## src/rtl/pulse_hs_rx_pkg.sv

```systemverilog
// pulse_hs_rx_pkg
//   Definitions shared by both ends of the toggle req/ack handshake.
//   - FSM state codes: IDLE, WAIT_SPACE
//   - Synchroniser depth minimum and the check helper for it
//   - Receive buffer depth
package pulse_hs_rx_pkg;

    // Legacy-compatible state codes; the transmit end decodes the same values.
    localparam logic [0:0] IDLE       = 1'b0;
    localparam logic [0:0] WAIT_SPACE = 1'b1;

    // Fewer than two flops gives no metastability settling time.
    localparam int unsigned SYNC_MIN  = 2;

    localparam int unsigned BUF_DEPTH = 2;

    function automatic logic sync_stages_ok(input int unsigned n);
        return n >= SYNC_MIN;
    endfunction

endpackage

```

## src/rtl/pulse_hs_rx_bit_sync.sv

```systemverilog
// bit_sync
//   Multi-flop single-bit synchroniser with asynchronous active-low reset to 0.
//   Ports:
//     clk_i    in   destination-domain clock
//     rst_n_i  in   asynchronous active-low reset
//     d_i      in   asynchronous input bit
//     q_o      out  synchronised bit (last stage)
module bit_sync #(
    parameter int unsigned STAGES = 2
) (
    input  logic clk_i,
    input  logic rst_n_i,
    input  logic d_i,
    output logic q_o
);

    logic [STAGES-1:0] sync_q;

    always_ff @(posedge clk_i or negedge rst_n_i) begin
        if (!rst_n_i) begin
            sync_q <= '0;
        end else begin
            sync_q <= {sync_q[STAGES-2:0], d_i};
        end
    end

    assign q_o = sync_q[STAGES-1];

endmodule

```

## src/rtl/pulse_hs_rx.sv

```systemverilog
// pulse_hs_rx
//   Receive end of a toggle req/ack handshake carrying a DW-bit word into clk_slow.
//   Each req_tgl level change is one word; the word is captured into a 2-entry
//   FWFT buffer and ack_tgl flips. When the buffer is full the ack is withheld
//   (WAIT_SPACE) so the source keeps req_data stable; a further req_tgl change
//   during that wait sets the sticky err_proto.
//   Ports:
//     clk_slow    in   receive clock
//     rst_n       in   asynchronous active-low reset
//     req_tgl     in   request toggle (async)
//     req_data    in   request word (async, stable until ack)
//     ack_tgl     out  acknowledge toggle
//     dout_valid  out  buffer head valid
//     dout_data   out  buffer head word
//     dout_ready  in   consumer accept
//     evt_cnt     out  captured word count (wraps)
//     busy        out  waiting for buffer space
//     err_proto   out  sticky protocol error
module pulse_hs_rx
    import pulse_hs_rx_pkg::*;
#(
    parameter int unsigned DW          = 8,
    parameter int unsigned SYNC_STAGES = 2,
    parameter int unsigned CNT_W       = 16
) (
    input  logic             clk_slow,
    input  logic             rst_n,
    input  logic             req_tgl,
    input  logic [DW-1:0]    req_data,
    output logic             ack_tgl,
    output logic             dout_valid,
    output logic [DW-1:0]    dout_data,
    input  logic             dout_ready,
    output logic [CNT_W-1:0] evt_cnt,
    output logic             busy,
    output logic             err_proto
);

    if (!sync_stages_ok(SYNC_STAGES)) begin : g_sync_stages_check
        $error("pulse_hs_rx: SYNC_STAGES must be at least %0d", SYNC_MIN);
    end

    logic             req_s;
    logic             req_d_q;
    logic             evt;
    logic [0:0]       state_q, state_d;
    logic [DW-1:0]    head_q, head_d;
    logic [DW-1:0]    tail_q, tail_d;
    logic [1:0]       count_q, count_d;
    logic             ack_q, ack_d;
    logic             err_q, err_d;
    logic [CNT_W-1:0] cnt_q, cnt_d;
    logic             pop;
    logic             space;
    logic             capture;

    bit_sync #(
        .STAGES (SYNC_STAGES)
    ) u_req_sync (
        .clk_i   (clk_slow),
        .rst_n_i (rst_n),
        .d_i     (req_tgl),
        .q_o     (req_s)
    );

    assign evt   = req_s ^ req_d_q;
    assign pop   = (count_q != 2'd0) & dout_ready;
    // A pop in the same cycle frees a slot, so a full buffer can still accept.
    assign space = (count_q < 2'(BUF_DEPTH)) | pop;

    always_comb begin
        state_d = state_q;
        err_d   = err_q;
        capture = 1'b0;
        unique case (state_q)
            IDLE: begin
                if (evt) begin
                    if (space) begin
                        capture = 1'b1;
                    end else begin
                        state_d = WAIT_SPACE;
                    end
                end
            end
            WAIT_SPACE: begin
                if (evt) begin
                    err_d = 1'b1;
                end
                if (space) begin
                    capture = 1'b1;
                    state_d = IDLE;
                end
            end
            default: state_d = IDLE;
        endcase
    end

    always_comb begin
        head_d  = head_q;
        tail_d  = tail_q;
        count_d = count_q;
        ack_d   = ack_q;
        cnt_d   = cnt_q;
        if (capture) begin
            ack_d = ~ack_q;
            cnt_d = cnt_q + CNT_W'(1);
        end
        unique case ({pop, capture})
            2'b10: begin
                count_d = count_q - 2'd1;
                if (count_q == 2'd2) begin
                    head_d = tail_q;
                end
            end
            2'b01: begin
                count_d = count_q + 2'd1;
                if (count_q == 2'd0) begin
                    head_d = req_data;
                end else begin
                    tail_d = req_data;
                end
            end
            2'b11: begin
                // Occupancy unchanged: the incoming word goes behind whatever remains.
                if (count_q == 2'd1) begin
                    head_d = req_data;
                end else begin
                    head_d = tail_q;
                    tail_d = req_data;
                end
            end
            default: ;
        endcase
    end

    always_ff @(posedge clk_slow or negedge rst_n) begin
        if (!rst_n) begin
            req_d_q <= 1'b0;
            state_q <= IDLE;
            head_q  <= '0;
            tail_q  <= '0;
            count_q <= '0;
            ack_q   <= 1'b0;
            err_q   <= 1'b0;
            cnt_q   <= '0;
        end else begin
            req_d_q <= req_s;
            state_q <= state_d;
            head_q  <= head_d;
            tail_q  <= tail_d;
            count_q <= count_d;
            ack_q   <= ack_d;
            err_q   <= err_d;
            cnt_q   <= cnt_d;
        end
    end

    assign ack_tgl    = ack_q;
    assign dout_valid = (count_q != 2'd0);
    assign dout_data  = head_q;
    assign evt_cnt    = cnt_q;
    assign busy       = (state_q == WAIT_SPACE);
    assign err_proto  = err_q;

endmodule
```

## config.mk

```make
export PLATFORM = asap7
export DESIGN_NAME = pulse_hs_rx
export DESIGN_NICKNAME = d
export VERILOG_FILES = /design/src/rtl/pulse_hs_rx_pkg.sv /design/src/rtl/pulse_hs_rx_bit_sync.sv /design/src/rtl/pulse_hs_rx.sv
export SDC_FILE = /design/constraint.sdc
export NUM_CORES = 1
export LEC_CHECK = 0
export ABC_CLOCK_PERIOD_IN_PS = 510
export BUFFER_PORTS_ARGS = -buffer_cell BUFx2_ASAP7_75t_R
export CORE_UTILIZATION = 50
export CORNER = BC
export CTS_CLUSTER_SIZE = 8
export DETAILED_ROUTE_END_ITERATION = 10
export MAX_ROUTING_LAYER = M5
export PLACE_DENSITY = 0.74
export RECOVER_POWER = 25
export SYNTH_ARGS = -nofsm -noshare
export SYNTH_HDL_FRONTEND = slang
export SYNTH_SLANG_ARGS = --single-unit
export TNS_END_PERCENT = 100
```

## constraint.sdc

```tcl
# times in ps, capacitances in fF
create_clock -name clk_slow -period 510 [get_ports clk_slow]
set_input_delay 102 -clock clk_slow [delete_from_list [all_inputs] [get_ports clk_slow]]
set_output_delay 102 -clock clk_slow [all_outputs]
set_load 3 [all_outputs]
```

After elaboration in Yosys (flattened, before gate mapping)
Cells that the tools add are included.
{ "classes": {"div_mod_pow": 0, "mux": 14, "multipliers": 0, "addsub": 3, "n_bitwise": 5, "shift": 0, "eq_ne": 9, "magnitude_cmp": 1, "reduce_logical": 8} }
{ "ops": {"columns": ["operator", "n"], "rows": [
  ["$mux W8", 5],
  ["$pmux W8 S3", 1],
  ["$add A16 B1 Y16 const B", 1],
  ["$pmux W8 S2", 1],
  ["$ne A2 B2 Y1 const B", 4],
  ["$eq A2 B2 Y1 const B", 3],
  ["$reduce_and A3 Y1", 2],
  ["$reduce_bool A2 Y1", 3],
  ["$eq A2 B1 Y1 const B", 2],
  ["$mux W1", 4],
  ["$pmux W1 S2", 2],
  ["$pmux W2 S2", 1],
  ["$reduce_bool A3 Y1", 1],
  ["$add A2 B1 Y2 const B", 1],
  ["$logic_not A2 Y1", 1],
  ["$lt A2 B2 Y1 const B", 1],
  ["$not A1 Y1", 2],
  ["$reduce_and A2 Y1", 1],
  ["$sub A2 B1 Y2 const B", 1],
  ["$and A1 B1 Y1", 1],
  ["$or A1 B1 Y1", 1],
  ["$xor A1 B1 Y1", 1]
]} }
{ "totals": {"wordCells": 49, "output_inout_bits": 28, "rom_bits": 0, "ramBits": 0, "latchBits": 0, "mem_count": 0, "reg_bits": 40} }

Logic depth before layout (Yosys ltp)
Gate-level depths: netlist of the first run.
{ "logic_depth": {"word_depth": 9, "depth_mapped": 6, "depth_no_buf": 4} }

Cells and area by module
A second synthesis of the first run with hierarchy kept.
{ "hier_totals": {"cells_unflattened": 203, "area_unflattened_um2": 31.624} }
{ "by_module_without_submodules": {"columns": ["mod", "area_per_inst_um2", "cells_per_inst", "instances"], "rows": [
  ["pulse_hs_rx", 30.676, 198, 1],
  ["bit_sync", 0.948, 5, 1]
]} }

Least setup slack after synthesis of the first run
Ideal clock, no wire load.
{ "synth_path": {"path_type": "input -> register", "startpoint": "input port dout_ready", "endpoint": "register tail_q[6]", "setup_ps": 14.7, "path_stages": 6, "slack_ps": 280.9, "t_arrival_ps": 214.4, "cell_sequence": "XNOR2x2 > AO221x1 > BUFx3 > BUFx2 > NAND2x1 > OA21x2"} }
{ "synth_between": {"elab_chain_cells": 8, "word_cells_on_any_way": 12} }
{ "synth_lines": {"columns": ["item", "line", "rtl"], "rows": [
  ["start, declared", "pulse_hs_rx.sv:33", "input logic dout_ready,"],
  ["$and A1 B1 Y1 (*)", "pulse_hs_rx.sv:67", "assign pop = (count_q != 2'd0) & dout_ready;"],
  ["$or A1 B1 Y1", "pulse_hs_rx.sv:69", "assign space = (count_q < 2'(BUF_DEPTH)) | pop;"],
  ["$mux W1", "pulse_hs_rx.sv:78, pulse_hs_rx.sv:89", null],
  ["$mux W1", "pulse_hs_rx.sv:77", "if (evt) begin"],
  ["$pmux W1 S2", "pulse_hs_rx.sv:75", "unique case (state_q)"],
  ["$eq A2 B2 Y1 or $eq A2 B1 Y1 (tied branches)", "pulse_hs_rx.sv:108", "unique case ({pop, capture})"],
  ["$ne A2 B2 Y1 (no source line) or $reduce_bool A2 Y1 (tied branches)", null, null],
  ["$reduce_and A3 Y1 (no source line)", null, null],
  ["end signal, assigned", "pulse_hs_rx.sv:150", "tail_q <= tail_d;"],
  ["end, declared", "pulse_hs_rx.sv:48", "logic [DW-1:0] tail_q, tail_d;"]
]} }
Mark *: on every way between the ends. The rest lies on a longest branch, timed or not.
A chain may end at the register's enable or synchronous reset.

Worst setup path in the final report of the first run
{ "layout_path": {"startpoint": "register state_q (netlist: busy)", "endpoint": "output port busy"} }
{ "layout_rtl": {"columns": ["item", "line", "rtl"], "rows": [
  ["start, declared", "pulse_hs_rx.sv:46", "logic [0:0] state_q, state_d;"],
  ["start signal, assigned", "pulse_hs_rx.sv:148", "state_q <= state_d;"],
  ["end, declared", "pulse_hs_rx.sv:35", "output logic busy,"]
]} }
No word-level cell between the ends.

==> results of run 1 <==
==> layout make-up <==
class	instances	area share [%]
multi-input cells	106	35.37
tie cells	40	4.812
repair buffers	39	7.819
well taps	56	4.491
inverters	33	3.970
clock buffers	7	1.844
flip-flops and latches	40	41.70
==> sequential cells by signal, summed over array words and instances (netlist names) <==
name,cells
ack_tgl,1
busy,1
count_q,2
dout_data,8
err_proto,1
evt_cnt,16
req_d_q,1
tail_q,8
u_req_sync.sync_q,2
==> worst max path at each step <==
| stage | startpoint | endpoint | slack, ps | cells after the start |
|---|---|---|---|---|
| 2_1_floorplan | dout_ready | tail_q[6]$_DFFE_PN0P_ | 281 | 6 |
| 3_3_place_gp | dout_ready | dout_data[0]$_DFFE_PN0P_ | 248 | 5 |
| 3_5_place_dp | dout_ready | dout_data[0]$_DFFE_PN0P_ | 248 | 5 |
| 4_1_cts | busy$_DFF_PN0_ | busy | 233 | 2 |
| 5_1_grt | busy$_DFF_PN0_ | busy | 227 | 2 |
| 6_report | busy$_DFF_PN0_ | busy | 234 | 2 |
==> cell usage in the layout, fill, tap and decap left out <==
master / count
OA221x2: 7
BUFx2: 45
OR3x2: 1
AND2x2: 4
AO211x2: 1
AND4x1: 1
XNOR2x2: 9
OA211x2: 1
AO21x2: 1
XOR2x2: 1
TIEHIx1: 40
DFFASRHQNx1: 40
AO21x1: 12
AOI21x1: 7
AOI211x1: 1
BUFx12: 1
OA21x2: 13
NOR2x2: 1
OR4x1: 6
NOR2x1: 1
OAI21x1: 3
AO221x1: 1
OR3x1: 6
INVx1: 33
NAND2x1: 16
OR5x1: 5
XNOR2x1: 8
==> cell families after synthesis <==
group | Yosys count
AO/OA/AOI/OAI | 47
XOR/XNOR | 18
buffers and inverters | 42
flip-flops | 40
other | 1
AND/OR/NAND/NOR | 41
==> report_power, final <==
part           total (W)  internal (W)  switching (W)
Sequential      0.000241      0.000184      0.0000571
Clock          0.0000659     0.0000290      0.0000369
Combinational   0.000262      0.000130       0.000132
==> worst reg2reg max path: stages (launching register included) <==
cell and delay [ps]:
DFFASRHQNx1 88, NOR2x1 33, AOI211x1 58, NOR2x2 39
OAI21x1 18
==> per-layer routing <==
metal  share of wire, %  up-vias
M1                    -      723
M2                   39     1064
M3                   49      100
M4                  6.4       31
M5                  5.0        0
M6                    0        0
M7                    0        -
==> stage by stage <==
step                power (W)  hold slack, ps  utilization [%]  std cells
floorplan           0.0004541           30.83                -        228
global placement    0.0005042           32.00            61.14        314
detailed placement  0.0005073           32.43            61.14        314
CTS                 0.0005712           32.79            62.29        321
global route        0.0005883           33.36            62.29        321
finish              0.0005687           32.17            62.29        321
==> out/qor.csv, run 1 <==
stage;metric;value;unit
outcome;status;finished, final reports clean;
route;routed-via-count;1918;
timing;skew;3.476;ps
logic_synthesis;synth_top_area_share;50.10;%
route;post_drt_wl_per_cell;1.551;µm
logic_synthesis;async_reset_ff_share;100.0;%
timing;rsz0062_at_grt;false;
logic_synthesis;synth_compound_area_share;19.65;%
final_layout;seqCellArea;15.16;µm²
placement;port_buffers;39;
logic_synthesis;synth-main-ff-cell;DFFASRHQNx1;
logic_synthesis;synth-simple-area-share;12.91;%
final_layout;num_antenna_cells;0;
logic_synthesis;ys_seq_elements;40;
setup_path;arrival;174;ps
setup_path;reg2reg_slack;261;ps
die;ios;40;
die;die_h;9.780;µm
setup_path;cp_slowest_stage_delay;75;ps
global_routing;grtUsageTotal;8.618;%
route;first_pass_iters;3;
setup_path;critPathKind;flop to output port;
logic_synthesis;netlist_instances;189;
logic_synthesis;synth_commonest_cells;40 x DFFASRHQNx1, 33 x INVx1, 16 x NAND2x1;
setup_path;ff2ff_path_depth;4;
power_and_ir_drop;p_leak;16.87;nW
global_routing;grt_pass1_vias;1819;
die;fp.dieW;9.780;µm
global_routing;use_m2;14.83;%
logic_synthesis;synth-adder-area-share;0;%
timing;fmax;3626;MHz
route;antenna_left;0;
timing;drv_slew;0;
logic_synthesis;syn_avg_cell_area;0.1601;µm²
clocking;clkTransAtPathRegs;25;ps
die;num_rows;28;
min_path;hold-path-cell-count;1;
timing;worst_pin_slew;130.5;ps
placement;pre_cts_ws;247.9;ps
clocking;cts.sink_count;40;
timing;fin_crit;275.7;ps
setup_path;cp_cell_sequence;INVx1 -> BUFx2;
flow_run;maxCapViolCount;0;
setup_path;crit_fanout;14;
global_routing;use_m3;12.91;%
clocking;cts_htree_levels;2;
logic_synthesis;seq_area_frac_synth;50.10;%
clocking;cts_tree;built;
power_and_ir_drop;irDropWorstVdd;2.825;mV
route;m2_length;192;µm
clocking;numCtsBuffers;5;
setup_path;cp_data_required_time;408;ps
setup_path;cpMaxStageDelayCell;DFFASRHQNx1;
logic_synthesis;synth_area_leader_cell;DFFASRHQNx1;
global_routing;grt_max_degree;41;
die;dieArea;95.65;µm²
placement;dp_hpwl;358.2;µm
timing;setup_viol;0;
setup_path;critPathLaunchType;flop;
power_and_ir_drop;powerDensity;15640;nW/µm²
logic_synthesis;synth_area_leaders;DFFASRHQNx1 50%, OA221x2 5.4%, INVx1 4.8%;
global_routing;grt_first_pass_wirelength;814;µm
final_layout;nets;277;
timing;max_slew_margin;59.20;%
min_path;hp-start;u_req_sync.sync_q[0]$_DFF_PN0_;
route;dr.first_iter.drc_count;40;
min_path;hold_class;flop to flop;
logic_synthesis;syn-cell-area;30.27;µm²
timing;hold_viol_final;0;
timing;setup_ws;234.3;ps
final_layout;multi_input_area;12.86;µm²
die;initial_core_util;51.85;%
clocking;cts_resized;0;
placement;gp_congestion;0.5420;
logic_synthesis;yosysMostFrequentCell;DFFASRHQNx1;
global_routing;m4_usage;1.927;%
placement;placed_area;35.69;µm²
clocking;clk_latency;39;ps
timing;finalCritPeriodShare;54.07;%
min_path;min_to;u_req_sync.sync_q[1]$_DFF_PN0_;
clocking;clock-root-buffer;BUFx2;
global_routing;busiest_layer;M2;
setup_path;critical_path.endpoint_type;output port;
setup_path;crit_family;flip-flops;
logic_synthesis;synth_comb_area_leader;compound AO/OA/AOI/OAI gates;
setup_path;crit-reg2reg-launch;count_q[1]$_DFFE_PN0P_;
timing;setup-tns-final;0;ps
logic_synthesis;ys_types;28;
setup_path;r2r_end;dout_data[0]$_DFFE_PN0P_;
route;via_per_inst;5.975;
clocking;clk_path_buf_depth;2;
route;drc;0;
final_layout;syn_to_final_growth;20.14;%
clocking;postCtsSetupBuffers;0;
route;wl_m4;32;µm
final_layout;final_area;36.36;µm²
logic_synthesis;synthXorXnorAreaFrac;9.923;%
route;dr_wl_m3;246;µm
logic_synthesis;yosysWarnings;1;
setup_path;path_buf_inv;2;
final_layout;fillCellCount;321;
die;core_area;58.38;µm²
global_routing;overflow;0;
clocking;hold_buffers;0;
final_layout;drive_gt1_share;32.08;%
route;drt-total-wl;498;µm
Power figures use the tool's default switching activity.
==> inputs of run 2 (changes only) <==
--- a/config.mk
+++ b/config.mk
@@ -5,14 +5,14 @@
 export SDC_FILE = /design/constraint.sdc
 export NUM_CORES = 1
 export LEC_CHECK = 0
-export ABC_CLOCK_PERIOD_IN_PS = 510
+export ABC_CLOCK_PERIOD_IN_PS = 235
 export BUFFER_PORTS_ARGS = -buffer_cell BUFx2_ASAP7_75t_R
 export CORE_UTILIZATION = 50
 export CORNER = BC
 export CTS_CLUSTER_SIZE = 8
 export DETAILED_ROUTE_END_ITERATION = 10
 export MAX_ROUTING_LAYER = M5
-export PLACE_DENSITY = 0.74
+export PLACE_DENSITY = 0.76
 export RECOVER_POWER = 25
 export SYNTH_ARGS = -nofsm -noshare
 export SYNTH_HDL_FRONTEND = slang
==> constraint.sdc (replaced) <==
# times in ps, capacitances in fF
create_clock -name clk_slow -period 235 [get_ports clk_slow]
set_input_delay 47 -clock clk_slow [delete_from_list [all_inputs] [get_ports clk_slow]]
set_output_delay 47 -clock clk_slow [all_outputs]
set_load 3 [all_outputs]
==> run 2 against run 1 <==
Effect of this change: global-route usage grew 0.058 points; die area stayed put; first-iteration DRC count grew 2.5%; critical path type unchanged; highest routed layer unchanged; worst hold slack got worse by 28 ps; total power rose by 120%; flip-flop and latch count did not move; combinational power up 120%.
==> out/qor.csv, run 2 (synthesized netlist as in run 1, its figures left out) <==
stage;metric;value;unit;change
die;die_h;9.780;µm;unchanged
route;dr.first_iter.drc_count;41;;was 40
setup_path;cpMaxStageDelayCell;DFFASRHQNx1;;unchanged
global_routing;grtUsageTotal;8.676;%;was 8.618%
timing;worst_pin_slew;129.2;ps;was 130.5 ps
timing;skew;3.885;ps;was 3.476 ps
final_layout;layout_common_cells;45 x BUFx2, 40 x DFFASRHQNx1, 40 x TIEHIx1;;unchanged
timing;hold_viol_final;0;;unchanged
setup_path;crit_fanout;14;;unchanged
die;fp.dieW;9.780;µm;unchanged
timing;hold_slack;3.769;ps;was 32.17 ps
outcome;status;finished, final reports clean;;unchanged
die;initial_core_util;51.85;%;unchanged
final_layout;fin_cells;325;;was 321
clocking;hold_buffers;0;;unchanged
clocking;clk_path_buf_depth;2;;unchanged
route;routed-via-count;1915;;was 1918
route;post_drt_wl_per_cell;1.505;µm;was 1.551 µm
clocking;numCtsBuffers;5;;unchanged
clocking;cts.sink_count;40;;unchanged
setup_path;arrival;173;ps;was 174 ps
die;num_rows;28;;unchanged
final_layout;final_util;62.79;%;was 62.29%
placement;dp_hpwl;364.2;µm;was 358.2 µm
min_path;hold_class;primary input to flop;;was flop to flop
placement;dp.cells;317;;was 314
power_and_ir_drop;p_leak;17.09;nW;was 16.87 nW
setup_path;critPathKind;flop to output port;;unchanged
timing;setup-tns-final;0;ps;unchanged
setup_path;critPathLaunchType;flop;;unchanged
route;via_per_inst;5.892;;was 5.975
placement;gp_congestion;0.5580;;was 0.5420
final_layout;final_common_cell;BUFx2;;unchanged
route;drt-total-wl;489;µm;was 498 µm
clocking;clk_latency;39;ps;about the same
global_routing;grt_first_pass_wirelength;844;µm;was 814 µm
clocking;cts_htree_levels;2;;unchanged
global_routing;grt_pass1_vias;1900;;was 1819
clocking;cts_tree;built;;unchanged
die;core_area;58.38;µm²;unchanged
setup_path;cp_data_required_time;188;ps;was 408 ps
timing;fin_crit;220.4;ps;
placement;port_buffers;39;;unchanged
route;first_pass_iters;3;;unchanged
flow_run;maxCapViolCount;0;;unchanged
final_layout;largest_register_ffs;16;;unchanged
route;antenna_left;0;;unchanged
timing;rsz0062_at_grt;false;;unchanged
clocking;postCtsSetupBuffers;0;;unchanged
setup_path;critical_path.endpoint_type;output port;;unchanged
final_layout;drive_gt1_share;33.09;%;was 32.08%
clocking;cts_resized;0;;unchanged
final_layout;syn_to_final_growth;21.10;%;was 20.14%
route;drc;0;;unchanged
power_and_ir_drop;irDropWorstVdd;6.201;mV;was 2.825 mV
die;dieArea;95.65;µm²;unchanged
clocking;clock-root-buffer;BUFx2;;unchanged
final_layout;nets;280;;was 277
timing;max_slew_margin;59.63;%;was 59.20%
setup_path;cp_cell_sequence;INVx1 -> BUFx2;;unchanged
setup_path;cp_slowest_stage_delay;75;ps;about the same
final_layout;final_area;36.65;µm²;was 36.36 µm²
timing;drv_slew;0;;unchanged
timing;fmax;4538;MHz;
global_routing;grt_max_degree;41;;unchanged
final_layout;num_antenna_cells;0;;unchanged
setup_path;crit_family;flip-flops;;unchanged
placement;placed_area;35.95;µm²;was 35.69 µm²
setup_path;reg2reg_slack;27;ps;was 261 ps
power_and_ir_drop;powerDensity;33810;nW/µm²;was 15640 nW/µm²
setup_path;path_buf_inv;2;;unchanged
timing;finalCritPeriodShare;93.77;%;
timing;setup_viol;0;;unchanged
die;ios;40;;unchanged
global_routing;overflow;0;;unchanged
clocking;clkTransAtPathRegs;27;ps;was 25 ps
-- run 2: cell count changes in the layout (fill, tap and decap cells not counted) --
cell / previous run / this run
BUFx12: 1 / 0
BUFx3: 0 / 3
INVx4: 0 / 1
BUFx8: 0 / 1
-- run 2: layout make-up --
type	instances	area, µm²
sequential	40	15.16
inverter	33	1.443
clock inverter	1	0.08748
multi-input combinational	106	12.86
fill	334	21.72
tie	40	1.750
timing repair buffer	42	3.106
tap	56	1.633
clock buffer	7	0.6124
-- run 2: per-stage QoR --
step | setup slack (ps) | power (W)
2_1_floorplan | 50.52 | 0.0009854
3_3_place_gp | 37.72 | 0.001103
3_5_place_dp | 34.94 | 0.001108
5_1_grt | 7.638 | 0.001282
6_report | 14.64 | 0.001239
4_1_cts | 14.08 | 0.001246
-- run 2: final timing paths --
| path | depth (start not counted) | from | end |
|---|---|---|---|
| setup / recovery | 2 | busy$_DFF_PN0_ | busy |
| hold / removal | 1 | req_tgl | u_req_sync.sync_q[0]$_DFF_PN0_ |
| setup reg to reg | 4 | busy$_DFF_PN0_ | dout_data[0]$_DFFE_PN0P_ |
| hold reg to reg | 1 | u_req_sync.sync_q[0]$_DFF_PN0_ | u_req_sync.sync_q[1]$_DFF_PN0_ |
| max in group asynchronous | 1 | rst_n | dout_data[4]$_DFFE_PN0P_ |
| min in group asynchronous | 1 | rst_n | evt_cnt[3]$_DFFE_PN0P_ |
-- run 2: where the power goes --
| part | switching [W] | internal (W) |
|---|---|---|
| sequential | 0.000112 | 0.000399 |
| clock | 0.0000839 | 0.0000561 |
| combinational | 0.000299 | 0.000289 |
-- run 2: metal layers --
metal	vias up	wire length, µm	track usage [%]
M7	-	0	-
M6	0	0	-
M5	0	21	2.314
M4	29	29	2.346
M3	91	241	13.10
M2	1066	196	14.91
M1	729	-	-
==> inputs of run 3 (changes only) <==
--- a/config.mk
+++ b/config.mk
@@ -5,14 +5,14 @@
 export SDC_FILE = /design/constraint.sdc
 export NUM_CORES = 1
 export LEC_CHECK = 0
-export ABC_CLOCK_PERIOD_IN_PS = 235
-export BUFFER_PORTS_ARGS = -buffer_cell BUFx2_ASAP7_75t_R
+export ABC_CLOCK_PERIOD_IN_PS = 221
+export BUFFER_PORTS_ARGS = -buffer_cell BUFx3_ASAP7_75t_R
 export CORE_UTILIZATION = 50
 export CORNER = BC
 export CTS_CLUSTER_SIZE = 8
 export DETAILED_ROUTE_END_ITERATION = 10
 export MAX_ROUTING_LAYER = M5
-export PLACE_DENSITY = 0.76
+export PLACE_DENSITY = 0.74
 export RECOVER_POWER = 25
 export SYNTH_ARGS = -nofsm -noshare
 export SYNTH_HDL_FRONTEND = slang
==> constraint.sdc (replaced) <==
# times in ps, capacitances in fF
create_clock -name clk_slow -period 221 [get_ports clk_slow]
set_input_delay 44.2 -clock clk_slow [delete_from_list [all_inputs] [get_ports clk_slow]]
set_output_delay 44.2 -clock clk_slow [all_outputs]
set_load 3 [all_outputs]
==> run 3 against run 2 <==
Effect of this change: routed wire length increased by 2.7%; clock power increased by 14%; clock skew increased by 0.060 ps.
==> out/qor.csv, run 3 (synthesized netlist as in run 1, its figures left out) <==
stage;metric;value;unit;change
outcome;status;finished, final reports clean;;unchanged
timing;fmax;5096;MHz;
power_and_ir_drop;p_seq_share;38.2;%;was 41.3%
die;num_rows;28;;unchanged
min_path;min_to;u_req_sync.sync_q[0]$_DFF_PN0_;;unchanged
clocking;clk_path_buf_depth;2;;unchanged
route;routed-via-count;2015;;was 1915
route;dr.first_iter.drc_count;19;;was 41
final_layout;drive_gt1_share;34.55;%;was 33.09%
min_path;hold_class;primary input to flop;;unchanged
die;ios;40;;unchanged
timing;hold_viol_final;0;;unchanged
clocking;cts.sink_count;40;;unchanged
placement;gp_congestion;0.5606;;was 0.5580
timing;max_slew_margin;58.59;%;was 59.63%
power_and_ir_drop;swShare;38.69;%;was 39.95%
clocking;numCtsBuffers;5;;unchanged
timing;rsz0062_at_grt;false;;unchanged
die;dieArea;95.65;µm²;unchanged
power_and_ir_drop;p_leak;18.47;nW;was 17.09 nW
final_layout;nets;286;;was 280
min_path;hold-path-cell-count;2;;was 1
setup_path;critical_path.endpoint_type;flop;;was output port
timing;setup-tns-final;0;ps;unchanged
power_and_ir_drop;power_frac_comb;50.2;%;was 47.4%
setup_path;crit_fanout;16;;was 14
clocking;cts_tree;built;;unchanged
power_and_ir_drop;irDropWorstVdd;6.052;mV;was 6.201 mV
final_layout;num_antenna_cells;0;;unchanged
final_layout;largest_register_ffs;16;;unchanged
global_routing;busiest_layer;M2;;unchanged
power_and_ir_drop;p_sw;0.0005339;W;was 0.0004951 W
power_and_ir_drop;power.internal;0.0008461;W;was 0.0007441 W
clocking;cts_htree_levels;2;;unchanged
clocking;clock-root-buffer;BUFx2;;unchanged
setup_path;ff2ff_path_depth;6;;was 4
timing;drv_slew;0;;unchanged
global_routing;grt_first_pass_wirelength;847;µm;was 844 µm
final_layout;syn_to_final_growth;24.76;%;was 21.10%
placement;pre_cts_ws;31.60;ps;was 34.94 ps
power_and_ir_drop;powerDensity;36550;nW/µm²;was 33810 nW/µm²
route;via_per_inst;6.088;;was 5.892
placement;port_buffers;39;;unchanged
min_path;hp-start;req_tgl;;unchanged
setup_path;r2r_end;tail_q[7]$_DFFE_PN0P_;;was dout_data[0]$_DFFE_PN0P_
timing;worst_pin_slew;132.5;ps;was 129.2 ps
global_routing;m4_usage;2.220;%;was 2.346%
setup_path;critPathLaunchType;flop;;unchanged
clocking;clkTransAtPathRegs;27;ps;about the same
route;antenna_left;0;;unchanged
placement;dp_hpwl;368.1;µm;was 364.2 µm
final_layout;final_common_cell;BUFx3;;was BUFx2
clocking;cts_resized;0;;unchanged
route;first_pass_iters;4;;was 3
die;fp.dieW;9.780;µm;unchanged
route;drc;0;;unchanged
setup_path;arrival;223;ps;was 173 ps
setup_path;crit-reg2reg-launch;u_req_sync.sync_q[1]$_DFF_PN0_;;was busy$_DFF_PN0_
route;post_drt_wl_per_cell;1.517;µm;was 1.505 µm
flow_run;maxCapViolCount;0;;unchanged
global_routing;use_m3;12.78;%;was 13.10%
setup_path;critPathKind;flop to flop;;was flop to output port
final_layout;fillCellCount;326;;was 334
setup_path;cp_data_required_time;248;ps;was 188 ps
global_routing;grt_max_degree;41;;unchanged
die;die_h;9.780;µm;unchanged
clocking;clk_latency;40;ps;was 39 ps
timing;hold_slack;12.40;ps;was 3.769 ps
timing;setup_ws;24.78;ps;was 14.64 ps
die;core_area;58.38;µm²;unchanged
final_layout;layout_common_cells;46 x BUFx3, 40 x DFFASRHQNx1, 40 x TIEHIx1;;was 45 x BUFx2, 40 x DFFASRHQNx1, 40 x TIEHIx1
global_routing;overflow;0;;unchanged
timing;setup_viol;0;;unchanged
global_routing;use_m2;15.83;%;was 14.91%
power_and_ir_drop;finalPower;0.001380;W;was 0.001239 W
route;drt-total-wl;502;µm;was 489 µm
die;initial_core_util;51.85;%;unchanged
power_and_ir_drop;p_clk_share;11.6;%;was 11.3%
timing;skew;3.945;ps;was 3.885 ps
global_routing;grt_pass1_vias;1877;;was 1900
global_routing;grtUsageTotal;8.830;%;was 8.676%
timing;finalCritPeriodShare;88.79;%;
timing;fin_crit;196.2;ps;
setup_path;reg2reg_slack;25;ps;was 27 ps
## run 3: changes by cell type in the layout (fill, tap and decap cells not counted)
cell	delta
BUFx12	+1
BUFx2	-37
BUFx3	+43
BUFx8	-1
INVx3	+1
INVx4	-1
## run 3: how the worst max path moves through the flow
| stage | from | to | slack, ps |
|---|---|---|---|
| floorplan | count_q[1]$_DFFE_PN0P_ | tail_q[6]$_DFFE_PN0P_ | 37 |
| global placement | u_req_sync.sync_q[1]$_DFF_PN0_ | tail_q[6]$_DFFE_PN0P_ | 34 |
| detailed placement | u_req_sync.sync_q[1]$_DFF_PN0_ | tail_q[7]$_DFFE_PN0P_ | 32 |
| CTS | u_req_sync.sync_q[1]$_DFF_PN0_ | tail_q[7]$_DFFE_PN0P_ | 26 |
| global route | u_req_sync.sync_q[1]$_DFF_PN0_ | tail_q[7]$_DFFE_PN0P_ | 18 |
| finish | u_req_sync.sync_q[1]$_DFF_PN0_ | tail_q[7]$_DFFE_PN0P_ | 25 |
## run 3: area by class of cell
type                       count  area [µm²]  area share, %
sequential                    40       15.16          40.15
multi-input combinational    106       12.86          34.05
timing repair buffer          48       4.170          11.04
tie                           40       1.750          4.633
tap                           56       1.633          4.324
inverter                      33       1.443          3.822
clock buffer                   7      0.6707          1.776
clock inverter                 1     0.07290         0.1931
## run 3: routing by layer
| layer | vias to the layer above | routed length (µm) | part of all wire, % |
|---|---|---|---|
| M5 | 0 | 26 | 5.2 |
| M2 | 1135 | 200 | 40 |
| M6 | 0 | 0 | 0 |
| M4 | 30 | 29 | 5.8 |
| M7 | - | 0 | 0 |
| M3 | 106 | 246 | 49 |
| M1 | 744 | - | - |
## run 3: critical path, stage by stage (launching register included)
cell and delay, ps:
DFFASRHQNx1 55, XNOR2x1 25, BUFx3 23, AO221x1 23
BUFx3 24, NAND2x1 13, OA21x2 17
## run 3: metrics by stage
step / instances / utilization, % / cell area [µm²]
5_1_grt: 331 / 64.69 / 37.76
6_report: 331 / 64.69 / 37.76
3_3_place_gp: 322 / 63.31 / 36.96
4_1_cts: 331 / 64.71 / 37.78
2_1_floorplan: 228 / - / 31.97
3_5_place_dp: 322 / 63.31 / 36.96
## run 3: repair_timing
| action | CTS | global route |
|---|---|---|
| setup buffers | 0 | 0 |
| endpoints found under the hold margin | 1 | 0 |
| hold buffers | 1 | 0 |
## run 3: power by group through the flow
stage                     clock [W]  combinational [W]  sequential, W
final                      0.000160           0.000693       0.000527
after CTS                  0.000162           0.000698       0.000526
after global placement            0           0.000688       0.000533
after global routing       0.000169           0.000726       0.000535
after floorplan                   0           0.000527       0.000521
after detailed placement          0           0.000696       0.000535
